===== src/rtl/mem_access.sv =====
`default_nettype none
// ============================================================================
// Module      : mem_access
// Description : Memory stage between execute and writeback. Passes ALU
//               results through, runs load/store handshakes on the data bus,
//               extends load data and stalls upstream while a bus
//               transaction is outstanding.
// Revision    : 1.0 - initial release
// ============================================================================
module mem_access #(
  parameter int XLEN    = 32,
  parameter int TIMEOUT = 255
) (
  input  logic            clk_i,
  input  logic            rst_n_i,
  input  logic            E_valid_i,
  input  logic [XLEN-1:0] E_valE_i,
  input  logic [XLEN-1:0] E_rs2_data_i,
  input  logic            E_op_load_i,
  input  logic            E_op_store_i,
  input  logic [2:0]      E_funct3_i,
  input  logic [4:0]      E_rd_i,
  input  logic            E_wb_en_i,
  output logic            M_stall_o,
  output logic            dmem_req_o,
  output logic            dmem_we_o,
  output logic [XLEN-1:0] dmem_addr_o,
  output logic [XLEN-1:0] dmem_wdata_o,
  output logic [3:0]      dmem_wstrb_o,
  input  logic            dmem_gnt_i,
  input  logic            dmem_rvalid_i,
  input  logic [XLEN-1:0] dmem_rdata_i,
  output logic            M_valid_o,
  output logic [XLEN-1:0] M_valM_o,
  output logic [4:0]      M_rd_o,
  output logic            M_wb_en_o,
  output logic            M_misalign_o,
  output logic            M_bus_err_o
);

  localparam int CNT_W = $clog2(TIMEOUT + 1);
  localparam logic [CNT_W-1:0] TMO_LAST = CNT_W'(TIMEOUT - 1);

  typedef enum logic [1:0] {
    IDLE = 2'd0,
    REQ  = 2'd1,
    WAIT = 2'd2
  } state_t;

  state_t          state;
  logic [CNT_W-1:0] tmo_cnt;

  // transaction context latched when a memory op is accepted
  logic [XLEN-1:0] addr_q;
  logic [XLEN-1:0] wdata_q;
  logic [3:0]      wstrb_q;
  logic            we_q;
  logic [2:0]      funct3_q;
  logic [4:0]      rd_q;
  logic            wb_en_q;

  // decode of the incoming instruction
  logic            is_mem;
  logic            is_byte;
  logic            is_half;
  logic            misalign;
  logic [XLEN-1:0] st_wdata;
  logic [3:0]      st_wstrb;
  logic            tmo_hit;

  // load data path
  logic [XLEN-1:0] rd_shift;
  logic [XLEN-1:0] ld_ext;

  assign M_stall_o    = (state != IDLE);
  assign dmem_req_o   = (state == REQ);
  assign dmem_we_o    = we_q;
  assign dmem_addr_o  = addr_q;
  assign dmem_wdata_o = wdata_q;
  assign dmem_wstrb_o = wstrb_q;
  // counter keeps running on the gnt cycle, so compare with >= to stay safe
  assign tmo_hit      = (tmo_cnt >= TMO_LAST);

  // size decode, alignment check and store lane formatting
  always_comb begin
    is_mem   = E_op_load_i | E_op_store_i;
    // funct3[1:0]: 00 byte, 01 half, anything else is a word access
    is_byte  = (E_funct3_i[1:0] == 2'b00);
    is_half  = (E_funct3_i[1:0] == 2'b01);
    misalign = 1'b0;
    st_wdata = E_rs2_data_i;
    st_wstrb = 4'b1111;
    if (is_byte) begin
      st_wdata = {(XLEN/8){E_rs2_data_i[7:0]}};
      st_wstrb = 4'b0001 << E_valE_i[1:0];
    end else if (is_half) begin
      misalign = E_valE_i[0];
      st_wdata = {(XLEN/16){E_rs2_data_i[15:0]}};
      st_wstrb = 4'b0011 << E_valE_i[1:0];
    end else begin
      misalign = (E_valE_i[1:0] != 2'b00);
    end
    misalign = misalign & is_mem;
  end

  // lane select and sign/zero extension of returned load data
  always_comb begin
    rd_shift = dmem_rdata_i >> {addr_q[1:0], 3'b000};
    case (funct3_q)
      3'b000:  ld_ext = {{(XLEN-8){rd_shift[7]}}, rd_shift[7:0]};
      3'b100:  ld_ext = {{(XLEN-8){1'b0}}, rd_shift[7:0]};
      3'b001:  ld_ext = {{(XLEN-16){rd_shift[15]}}, rd_shift[15:0]};
      3'b101:  ld_ext = {{(XLEN-16){1'b0}}, rd_shift[15:0]};
      default: ld_ext = dmem_rdata_i;
    endcase
  end

  // stage FSM with registered writeback outputs
  always_ff @(posedge clk_i) begin
    if (!rst_n_i) begin
      state        <= IDLE;
      tmo_cnt      <= '0;
      addr_q       <= '0;
      wdata_q      <= '0;
      wstrb_q      <= '0;
      we_q         <= 1'b0;
      funct3_q     <= '0;
      rd_q         <= '0;
      wb_en_q      <= 1'b0;
      M_valid_o    <= 1'b0;
      M_valM_o     <= '0;
      M_rd_o       <= '0;
      M_wb_en_o    <= 1'b0;
      M_misalign_o <= 1'b0;
      M_bus_err_o  <= 1'b0;
    end else begin
      M_valid_o    <= 1'b0;
      M_wb_en_o    <= 1'b0;
      M_misalign_o <= 1'b0;
      M_bus_err_o  <= 1'b0;
      case (state)
        IDLE: begin
          if (E_valid_i) begin
            if (!is_mem) begin
              M_valid_o <= 1'b1;
              M_valM_o  <= E_valE_i;
              M_rd_o    <= E_rd_i;
              M_wb_en_o <= E_wb_en_i;
            end else if (misalign) begin
              M_valid_o    <= 1'b1;
              M_valM_o     <= E_valE_i;
              M_rd_o       <= E_rd_i;
              M_misalign_o <= 1'b1;
            end else begin
              // load wins if both op flags are set
              addr_q   <= E_valE_i;
              we_q     <= E_op_store_i & ~E_op_load_i;
              wdata_q  <= st_wdata;
              wstrb_q  <= E_op_load_i ? 4'b0000 : st_wstrb;
              funct3_q <= E_funct3_i;
              rd_q     <= E_rd_i;
              wb_en_q  <= E_wb_en_i;
              tmo_cnt  <= '0;
              state    <= REQ;
            end
          end
        end
        REQ: begin
          if (dmem_gnt_i) begin
            tmo_cnt <= tmo_cnt + 1'b1;
            if (we_q) begin
              M_valid_o <= 1'b1;
              M_valM_o  <= addr_q;
              M_rd_o    <= rd_q;
              state     <= IDLE;
            end else begin
              state <= WAIT;
            end
          end else if (tmo_hit) begin
            M_valid_o   <= 1'b1;
            M_valM_o    <= '0;
            M_rd_o      <= rd_q;
            M_bus_err_o <= 1'b1;
            state       <= IDLE;
          end else begin
            tmo_cnt <= tmo_cnt + 1'b1;
          end
        end
        WAIT: begin
          if (dmem_rvalid_i) begin
            M_valid_o <= 1'b1;
            M_valM_o  <= ld_ext;
            M_rd_o    <= rd_q;
            M_wb_en_o <= wb_en_q;
            state     <= IDLE;
          end else if (tmo_hit) begin
            M_valid_o   <= 1'b1;
            M_valM_o    <= '0;
            M_rd_o      <= rd_q;
            M_bus_err_o <= 1'b1;
            state       <= IDLE;
          end else begin
            tmo_cnt <= tmo_cnt + 1'b1;
          end
        end
        default: state <= IDLE;
      endcase
    end
  end

endmodule
`default_nettype wire


===== config.mk =====
export PLATFORM = ihp-sg13g2
export DESIGN_NAME = mem_access
export DESIGN_NICKNAME = d
export VERILOG_FILES = /design/src/rtl/mem_access.sv
export SDC_FILE = /design/constraint.sdc
export NUM_CORES = 1
export LEC_CHECK = 0
export BUFFER_PORTS_ARGS = -buffer_cell sg13g2_buf_2
export CORE_ASPECT_RATIO = 1.75
export CORE_MARGIN = 20
export CORE_UTILIZATION = 25
export DETAILED_ROUTE_END_ITERATION = 10
export PLACE_DENSITY_LB_ADDON = 0.2
export SETUP_SLACK_MARGIN = 0.5
export SLEW_MARGIN = 40
export SYNTH_ARGS = -nofsm -noshare
export SYNTH_HDL_FRONTEND = slang
export SYNTH_SLANG_ARGS = --single-unit
export TNS_END_PERCENT = 5

===== constraint.sdc =====
create_clock -name clk_i -period 1.8 [get_ports clk_i]
set_clock_uncertainty 0.15 [all_clocks]
set_input_delay 0.09 -clock clk_i [delete_from_list [all_inputs] [get_ports clk_i]]
set_output_delay 0.09 -clock clk_i [all_outputs]
set_load 0.1 [all_outputs]

==> results_dict.tcl, run 1 <==
set metrics [dict create \
    cts_tree "done" \
    ys.flop_type "dfrbpq_1" \
    layout-drive-gt1-share_pct 24.7 \
    fin_crit_sh_pct 78.8 \
    ios 224 \
    vias_per_cell 5.57 \
    synth-seq-cells 129 \
    setup.worst_path.class "flip-flop to flip-flop" \
    metal3_length_mm 18.5 \
    cp-startpoint "tmo_cnt[7]$_SDFFE_PN0P_" \
    clockBufferDepth 3 \
    via_count 8355 \
    syn_inst 917 \
    die_w_um 214 \
    critical_path_peak_fanout 6 \
    max_freq_mhz 705 \
    detail_route.wl_per_cell_um 29.9 \
    metal2Wirelength_mm 24.6 \
    setup_viol 0 \
    io_buffers 223 \
    rsz0062_at_grt "true" \
    power_density_nw_per_um2 526 \
    cts.sinks 129 \
    numCtsBuffers 49 \
    dr.max_layer_used "Metal4" \
    hold_path.class "input port to flip-flop" \
    start_kind "flip-flop" \
    r2r-end "tmo_cnt[6]$_SDFFE_PN0P_" \
    path_clk_slew_ns 0.02 \
    worstMarginPinSlew_ns 0.318 \
    hold_viol 0 \
    tns_ns 0 \
    route.metal4.wl_mm 1.77 \
    seq_area_frac_synth_pct 47.5 \
    die_area_um2 74000 \
    slowest_stage "dfrbpq_2" \
    yosys_warnings 1 \
    setup_ws_ns 0.381 \
    num_antenna_cells 0 \
    reg2reg_depth 9 \
    ant_nets 0 \
    slew_headroom_pct 87.3 \
    fin_area_um2 21100 \
    clk_latency_ns 0.30 \
    violations "fanout limit" \
    syn_area_per_cell_um2 14.5 \
    dp_slack_ns 0.124 \
    overflow 0 \
    gp_congestion 0.552 \
    crit_cells 9 \
    synth_cell_types 32 \
    fill_cells 3303 \
    post-route-min-period_ns 1.42 \
    cpPeakStageDelay_ns 0.18 \
    remaining_drc_errors 0 \
    grt_pass1_wl_mm 63.6 \
    die_h_um 345 \
    post-dp-hpwl_mm 35.8 \
    routed_wl_mm 44.9 \
    syn_area_um2 13300 \
    crit_path_end "tmo_cnt[6]$_SDFFE_PN0P_" \
    placed_area_um2 16400 \
    numPlacedInstances 1304 \
    clock-root-buffer "buf_16" \
    max_cap_viol_count 0 \
    final_nets 1612 \
    cp-end-kind "flip-flop" \
    cp_top_family "compound AO/OA/AOI/OAI gates" \
    crit_required_ns 1.81 \
    antenna_found_initial 0 \
    critPathArrivalTime_ns 1.43 \
    cp_cell_sequence "nand4_1, buf_2, nor2_2, a21oi_1, o21ai_1, buf_2, buf_8, o21ai_1, a21oi_1" \
    slew_violations 0 \
    grt_pass1_vias 8261 \
    htreeDepth 5 \
    rrSetupSlack_ns 0.38 \
    drv_fanout 1 \
    coreArea_um2 51900 \
    drt_pass1_iterations 4 \
    leakage_nw 2070 \
    r2r-start "tmo_cnt[7]$_SDFFE_PN0P_" \
    areaGrowthSynthToFinish_pct 58.5 \
    grt_max_degree 17 \
    cp_num_buf_inv 3 \
    drt_iter0_drc 438 \
    vdd_drop_max_mv 10.7 \
    track_usage_pct 7.95 \
    rows 79 \
    fin_cells 1501 \
    outcome "complete, but fails checks" \
    timing.hold.ws_ns 0.0261 \
    start_util_pct 25.6 \
    nWellTaps 0 \
]
## Yosys cell counts, drive strengths merged, types with 13 or more instances
cell type	n	area (um2)
inv	54	296
and2	14	127
nand2b	14	132
nor2	56	417
nor2b	22	203
buf	73	689
a22oi	42	456
a221oi	16	232
dfrbpq	129	6320
a21oi	124	1130
o21ai	120	1090
nand2	179	1310
nor3	19	172
mux2	13	236
## placed cells by master (no fill, tap or decap), types with 11 or more instances in the layout
master         instances
a21oi_1              118
a221oi_1              16
and2_1                12
nand2b_1              12
tiehi                129
nor2_1                48
inv_1                 53
nor2b_1               19
dfrbpq_1             119
nand2_1              174
nor3_1                16
buf_2                256
mux2_1                13
buf_8                 14
nand3_1               11
o21ai_1              120
dlygate4sd3_1        105
buf_16                49
a22oi_1               42
buf_1                 94
## logic make-up after synthesis
group / synth area share [%]
AO/OA/AOI/OAI: 22.6
multiplexers: 2.06
flip-flops: 47.5
buffers and inverters: 7.41
other: 0.0546
AND/OR/NAND/NOR: 20.3
## how the worst min path moves through the flow
stage	startpoint	slack, ns	cells past startpoint	endpoint
4_1_cts	dmem_rdata_i[6]	0.002	5	M_valM_o[6]$_SDFFE_PN0P_
3_5_place_dp	E_wb_en_i	0.12	3	wb_en_q$_SDFFE_PN0P_
6_report	E_valE_i[1]	0.03	4	dmem_wstrb_o[3]$_SDFFE_PN0P_
3_3_place_gp	M_valM_o[7]$_SDFFE_PN0P_	0.12	2	M_valM_o[7]$_SDFFE_PN0P_
5_1_grt	E_rs2_data_i[12]	0.02	4	dmem_wdata_o[12]$_SDFFE_PN0P_
2_1_floorplan	E_op_load_i	0.03	1	dmem_we_o$_SDFFE_PN0P_
## cell type report
cell class | count | area [um2] | share of cell area, %
Sequential cell | 129 | 6340 | 30.1
Tie cell | 129 | 936 | 4.44
Timing Repair Buffer | 477 | 5180 | 24.6
Inverter | 54 | 308 | 1.46
Multi-Input combinational cell | 660 | 6070 | 28.8
Clock buffer | 51 | 2240 | 10.6
Clock inverter | 1 | 5.44 | 0.0258
## layer usage
metal	GRT usage [%]	up-vias
Metal1	-	4277
Metal2	21.5	3825
Metal3	11.3	253
Metal4	0.119	0
Metal5	0	-
## worst min-delay path: stages
cell and delay [ns]:
buf_2 0.11, o21ai_1 0.11, o21ai_1 0.05, and2_1 0.07
## repair_timing
action	in CTS	in global routing
setup buffers	31	9
hold buffers	105	0
pin swaps	14	24
endpoints found under the hold margin	116	0
endpoints found under the setup margin	123	129
gates resized for setup	49	33
## flip-flops by register name (all words and copies together), names as in the netlist, 2 cells and up
signal	count
dmem_addr_o	32
rd_q	5
dmem_wstrb_o	4
funct3_q	3
dmem_wdata_o	32
M_valM_o	32
tmo_cnt	8
state	2
M_rd_o	5
## where the power goes
part           switching (W)  internal [W]
Combinational        0.00108      0.000541
Clock                0.00132       0.00395
Sequential         0.0000760       0.00412
## per-stage QoR
| stage | util, % | power, W |
|---|---|---|
| final | 40.6 | 0.0111 |
| after global routing | 40.6 | 0.0114 |
| after CTS | 40.2 | 0.0111 |
| after detailed placement | 31.7 | 0.00563 |
| after global placement | 31.7 | 0.00563 |
| after floorplan | - | 0.00519 |
Note: power is estimated with default switching activity, not from simulation.
==> run 2, diff against run 1 <==
--- a/config.mk
+++ b/config.mk
@@ -5,6 +5,7 @@
 export SDC_FILE = /design/constraint.sdc
 export NUM_CORES = 1
 export LEC_CHECK = 0
+export ABC_AREA = 1
 export BUFFER_PORTS_ARGS = -buffer_cell sg13g2_buf_2
 export CORE_ASPECT_RATIO = 1.75
 export CORE_MARGIN = 20
==> constraint.sdc (replaced) <==
create_clock -name clk_i -period 1.3 [get_ports clk_i]
set_clock_uncertainty 0.15 [all_clocks]
set_input_delay 0.065 -clock clk_i [delete_from_list [all_inputs] [get_ports clk_i]]
set_output_delay 0.065 -clock clk_i [all_outputs]
set_load 0.1 [all_outputs]
==> run 2 against run 1 <==
Compared with the run above:
- the flow finishes with violations (hold timing, fanout limit, setup timing)
- synthesized cell count is 1.9% higher
- final cell count is 4.0% higher
- area after synthesis is 3.8% higher
- global-route usage is 0.083 points higher
- sequential share of layout area is 4.9 points lower
- combinational power grew to 2.6 times the previous value
- count of clock-buffer cells in the layout is 1 lower
- non-clock buffer count is 34 higher
- register-to-register slack worse by 0.51 ns
==> results_dict.tcl, run 2 <==
set metrics [dict create \
    cp-startpoint "dmem_addr_o[0]$_SDFFE_PN0P_" \
    syn_area_um2 13800 \
    die_area_um2 76400 \
    outcome "complete, but fails checks" \
    max_cap_viol_count 0 \
    fin_area_um2 25800 \
    p_sw_share_pct 25.0 \
    yosys_warnings 1 \
    cp_cell_sequence "nor2_2, buf_1, buf_1, a22oi_1, nand2_1, a22oi_1, a21oi_1, nor2b_1, a21oi_2" \
    setup_ws_ns -0.130 \
    detail_route.wl_per_cell_um 30.0 \
    violations "hold timing, fanout limit, setup timing" \
    start_kind "flip-flop" \
    fin_crit_sh_pct 110 \
    clockBufferDepth 3 \
    ys.flop_type "dfrbpq_1" \
    grt_max_degree 17 \
    final_nets 1673 \
    io_buffers 223 \
    grt_pass1_vias 8445 \
    die_h_um 351 \
    rrSetupSlack_ns -0.13 \
    grt_pass1_wl_mm 66.5 \
    timing.hold.ws_ns -0.0903 \
    drv_fanout 1 \
    worstMarginPinSlew_ns 0.353 \
    placed_area_um2 18000 \
    critical_path_peak_fanout 5 \
    routed_wl_mm 46.9 \
    vias_per_cell 5.36 \
    hold_buffers 80 \
    cpPeakStageDelay_ns 0.24 \
    start_util_pct 25.5 \
    synth_top_area_cell "dfrbpq_1" \
    num_antenna_cells 0 \
    mostFrequentLayoutCell "buf_2" \
    setup_viol 31 \
    power_frac_comb_pct 23.8 \
    yosys-top-cells-count "a21oi_1, dfrbpq_1, nand2_1" \
    slew_headroom_pct 85.9 \
    overflow 0 \
    post-route-min-period_ns 1.43 \
    syn_area_per_cell_um2 14.8 \
    synth_top_area_share_pct 45.8 \
    r2r-start "dmem_addr_o[0]$_SDFFE_PN0P_" \
    drt_iter0_drc 455 \
    clock-root-buffer "buf_16" \
    dp_slack_ns -0.115 \
    cts_tree "done" \
    slew_violations 0 \
    hold_path.class "input port to flip-flop" \
    synth-seq-cells 129 \
    cp-end-kind "flip-flop" \
    pwr-share-seq_pct 34.8 \
    yosys-top-cells-area "dfrbpq_1, a21oi_1, o21ai_1" \
    ios 224 \
    gp_congestion 0.578 \
    rows 81 \
    areaGrowthSynthToFinish_pct 86.8 \
    cts.sinks 129 \
    antenna_found_initial 0 \
    max_freq_mhz 699 \
    setup.worst_path.class "flip-flop to flip-flop" \
    reg2reg_depth 9 \
    r2r-end "M_valM_o[13]$_SDFFE_PN0P_" \
    track_usage_pct 8.03 \
    most-common-layout-cells "buf_2, buf_16, tiehi" \
    post-dp-hpwl_mm 35.9 \
    die_w_um 218 \
    min_from "E_op_store_i" \
    min_to "M_wb_en_o$_SDFF_PN0_" \
    via_count 8371 \
    ant_nets 0 \
    layout-drive-gt1-share_pct 41.6 \
    crit_required_ns 1.32 \
    power_switching_w 0.00446 \
    clkPwrFrac_pct 41.4 \
    slowest_stage "dfrbpq_2" \
    power_density_nw_per_um2 691 \
    min_path_cells 4 \
    critPathArrivalTime_ns 1.45 \
    coreArea_um2 54200 \
    drt_pass1_iterations 5 \
    syn_inst 934 \
    vdd_drop_max_mv 17.1 \
    remaining_drc_errors 0 \
    numCtsBuffers 49 \
    seq_area_frac_synth_pct 45.8 \
    p_int_w 0.0134 \
    rsz0062_at_grt "true" \
    hold_viol 5 \
    htreeDepth 5 \
    leakage_nw 2100 \
    path_clk_slew_ns 0.02 \
    clk_latency_ns 0.30 \
    nWellTaps 0 \
    synth_cell_types 34 \
]
run 2: changes by cell type in the layout (fill, tap and decap cells not counted), sizes merged, moves of 24 or more:
cell | previous run | this run
a21oi | 124 | 159
inv | 55 | 93
buf | 423 | 481
dlygate4sd3 | 105 | 80
nand2 | 179 | 203
run 2: kinds of logic (layout without fill, tap and decap cells):
kind of cell / after synthesis / after routing / share of synthesized area, %
AO/OA/AOI/OAI: 330 / 330 / 23.9
buffers and inverters: 155 / 654 / 10.1
flip-flops: 129 / 129 / 45.8
other: 1 / 129 / 0.0526
AND/OR/NAND/NOR: 319 / 319 / 20.1
run 2: power groups by stage:
stage / Combinational, W / Sequential, W / Clock, W
2_1_floorplan: 0.00111 / 0.00700 / 0
6_report: 0.00424 / 0.00621 / 0.00738
3_3_place_gp: 0.00310 / 0.00605 / 0
5_1_grt: 0.00447 / 0.00624 / 0.00766
4_1_cts: 0.00376 / 0.00612 / 0.00747
3_5_place_dp: 0.00311 / 0.00605 / 0
run 2: through the flow:
step / power [W] / std cells / setup TNS [ns] / util [%] / hold WS (ns)
final: 0.0178 / 1561 / -1.40 / 47.6 / -0.0903
after floorplan: 0.00811 / 1062 / -26.89 / - / 0.0288
after global routing: 0.0184 / 1561 / -4.92 / 47.6 / -0.107
after CTS: 0.0174 / 1554 / -0.467 / 43.8 / -0.123
after detailed placement: 0.00916 / 1406 / -6.82 / 33.2 / 0.113
after global placement: 0.00915 / 1405 / -5.66 / 33.2 / 0.124
run 2: cell type report:
class	count	area (um2)
multi-input cells	649	6280
tie cells	129	936
fillers	3071	28400
flip-flops and latches	129	6490
clock inverters	1	5.44
clock buffers	50	2230
repair buffers	511	9280
inverters	92	584
run 2: per-layer routing:
metal / vias to the layer above / track usage (%) / wire length (um)
Metal5: - / 0 / 0
Metal4: 0 / 0.0634 / 1370
Metal3: 196 / 12.2 / 20100
Metal2: 3812 / 20.9 / 25400
Metal1: 4363 / - / -
run 2: worst max-delay path by stage:
stage | end | slack [ns] | cells after the start
finish | M_valM_o[13]$_SDFFE_PN0P_ | -0.13 | 9
global route | M_valM_o[21]$_SDFFE_PN0P_ | -0.18 | 13
CTS | M_valM_o[25]$_SDFFE_PN0P_ | -0.04 | 10
detailed placement | M_valM_o[12]$_SDFFE_PN0P_ | -0.12 | 10
global placement | M_valM_o[31]$_SDFFE_PN0P_ | -0.09 | 9
floorplan | M_valM_o[19]$_SDFFE_PN0P_ | -0.38 | 13
run 2: what timing repair did:
item / 4_1_cts / 5_1_grt
endpoints found under the hold margin: 107 / 2
pin swaps: 31 / 47
resized for setup: 256 / 229
setup buffers: 17 / 7
setup endpoints to repair: 241 / 241
run 2: worst max-delay path: cells and delay by family, from the launching register on:
| kind | cells | cell delay (ns) |
|---|---|---|
| AO/OA/AOI/OAI | 4 | 0.49 |
| AND/OR/NAND/NOR | 3 | 0.26 |
| flip-flops | 1 | 0.24 |
| buffers and inverters | 2 | 0.18 |
==> run 3, diff against run 2 <==
--- a/config.mk
+++ b/config.mk
@@ -11,6 +11,7 @@
 export CORE_MARGIN = 20
 export CORE_UTILIZATION = 25
 export DETAILED_ROUTE_END_ITERATION = 10
+export MAX_ROUTING_LAYER = Metal4
 export PLACE_DENSITY_LB_ADDON = 0.2
 export SETUP_SLACK_MARGIN = 0.5
 export SLEW_MARGIN = 40
==> constraint.sdc (replaced) <==
create_clock -name clk_i -period 1.25 [get_ports clk_i]
set_clock_uncertainty 0.15 [all_clocks]
set_input_delay 0.0625 -clock clk_i [delete_from_list [all_inputs] [get_ports clk_i]]
set_output_delay 0.0625 -clock clk_i [all_outputs]
set_load 0.1 [all_outputs]
==> run 3 against run 2 <==
Compared with the run above:
- the flow still finishes with violations (hold timing, fanout limit, setup timing)
- critical path depth rose by 5
- worst setup slack improved by 0.013 ns
- combinational power fell by 2%
- utilization fell by 1.9 points
- critical endpoint is now M_valM_o[16]$_SDFFE_PN0P_
- largest power group unchanged
==> results_dict.tcl, run 3 (synthesis results as in run 2) <==
set metrics [dict create \
    outcome "complete, but fails checks" \
    violations "hold timing, fanout limit, setup timing" \
    vdd_drop_max_mv 23.4 \
    routed_wl_mm 46.2 \
    path_clk_slew_ns 0.02 \
    metal3_length_mm 19.9 \
    track_usage_pct 11.1 \
    mostFrequentLayoutCell "buf_2" \
    die_w_um 218 \
    fin_crit_sh_pct 109 \
    dp_slack_ns -0.189 \
    via_count 8378 \
    num_antenna_cells 0 \
    drt_iter0_drc 476 \
    max_cap_viol_count 0 \
    clockBufferDepth 3 \
    start_util_pct 25.5 \
    metal2Wirelength_mm 25.0 \
    hold_viol 7 \
    remaining_drc_errors 0 \
    ant_nets 0 \
    crit_required_ns 1.28 \
    detail_route.wl_per_cell_um 29.3 \
    setup_viol 64 \
    setup_ws_ns -0.117 \
    overflow 0 \
    slew_headroom_pct 84.8 \
    cp-end-kind "flip-flop" \
    grt_max_degree 17 \
    grt_pass1_vias 8490 \
    worstMarginPinSlew_ns 0.382 \
    vias_per_cell 5.31 \
    rsz0062_at_grt "true" \
    max_freq_mhz 731 \
    route.metal4.wl_mm 1.30 \
    timing.hold.ws_ns -0.0566 \
    critical_path_peak_fanout 5 \
    grt_pass1_wl_mm 66.7 \
    io_buffers 223 \
    numCtsBuffers 49 \
    slew_violations 0 \
    power_density_nw_per_um2 736 \
    rows 81 \
    die_h_um 351 \
    nWellTaps 0 \
    drt_pass1_iterations 5 \
    setup.worst_path.class "flip-flop to flip-flop" \
    critPathArrivalTime_ns 1.40 \
    fill_cells 3222 \
    layout-drive-gt1-share_pct 39.6 \
    clk_latency_ns 0.30 \
    hold_path.class "input port to flip-flop" \
    ios 224 \
    cts.sinks 129 \
    start_kind "flip-flop" \
    coreArea_um2 54200 \
    leakage_nw 2110 \
    die_area_um2 76400 \
    final_nets 1688 \
    p_total_w 0.0182 \
    cts_tree "done" \
    htreeDepth 5 \
    post-dp-hpwl_mm 36.6 \
    antenna_found_initial 0 \
    post-route-min-period_ns 1.37 \
    most-common-layout-cells "buf_2, buf_1, tiehi" \
    clock-root-buffer "buf_16" \
    gp_congestion 0.720 \
    drv_fanout 1 \
    areaGrowthSynthToFinish_pct 79.4 \
]
==> run 3: changes by cell type in the layout (fill, tap and decap cells not counted), moves of 4 or more <==
cell | previous run | this run
buf_16 | 145 | 116
buf_1 | 110 | 134
dfrbpq_1 | 36 | 58
dfrbpq_2 | 93 | 71
buf_2 | 160 | 176
buf_4 | 20 | 36
dlygate4sd3_1 | 80 | 73
nor2_1 | 40 | 45
nor2_2 | 17 | 12
buf_8 | 46 | 42
==> run 3: repair_timing <==
item | in CTS | in global routing
hold buffers | 70 | 3
hold endpoints to repair | 115 | 21
setup endpoints to repair | 241 | 241
gates resized for setup | 300 | 71
pin swaps | 20 | 13
setup buffers | 15 | 12
==> run 3: cell type report <==
| type | instances | area [um2] | share of cell area [%] |
|---|---|---|---|
| sequential | 129 | 6450 | 26.0 |
| clock inverter | 1 | 5.44 | 0.0220 |
| clock buffer | 51 | 2240 | 9.03 |
| inverter | 92 | 568 | 2.29 |
| timing repair buffer | 526 | 8300 | 33.5 |
| multi-input combinational | 649 | 6270 | 25.3 |
| tie | 129 | 936 | 3.78 |
==> run 3: power breakdown <==
part / switching, W / internal, W
clock: 0.00198 / 0.00569
sequential: 0.000267 / 0.00613
combinational: 0.00232 / 0.00183
==> run 3: routing by layer <==
layer	up-vias	global-route usage (%)	share of wire (%)
Metal5	-	-	0
Metal4	0	0.150	2.8
Metal3	188	12.0	43
Metal2	3788	20.8	54
Metal1	4402	-	-
==> run 3: worst paths after layout <==
path / startpoint / to / slack (ns) / cells past startpoint
setup / recovery: dmem_addr_o[0]$_SDFFE_PN0P_ / M_valM_o[16]$_SDFFE_PN0P_ / -0.12 / 14
hold / removal: E_funct3_i[1] / M_misalign_o$_SDFF_PN0_ / -0.06 / 4
hold reg to reg: rd_q[4]$_SDFFE_PN0P_ / rd_q[4]$_SDFFE_PN0P_ / 0.14 / 2
setup reg to reg: dmem_addr_o[0]$_SDFFE_PN0P_ / M_valM_o[16]$_SDFFE_PN0P_ / -0.12 / 14
==> run 3: per-stage QoR <==
| stage | hold slack, ns | setup TNS, ns | std cells | utilization, % | cell area, um2 |
|---|---|---|---|---|---|
| after floorplan | 0.0263 | -33.14 | 1062 | - | 14700 |
| after global placement | 0.125 | -9.90 | 1425 | 33.4 | 18100 |
| after detailed placement | 0.130 | -13.26 | 1425 | 33.4 | 18100 |
| after CTS | -0.185 | -3.20 | 1562 | 44.5 | 24100 |
| after global routing | -0.0723 | -13.66 | 1577 | 45.7 | 24800 |
| final | -0.0566 | -3.22 | 1577 | 45.7 | 24800 |
==> run 3: worst max-delay path, cell delays in order (launching register included) <==
cell and delay [ns]:
dfrbpq_2 0.23, nand2_1 0.08, nand2_1 0.06, nand2_2 0.05, nand2_2 0.04, nand3_1 0.11
nand2_2 0.06, nand2_2 0.06, buf_4 0.09, buf_8 0.09, nand2_2 0.03, nand2_1 0.04
nand2_1 0.05, nand2_2 0.05, a21oi_2 0.06
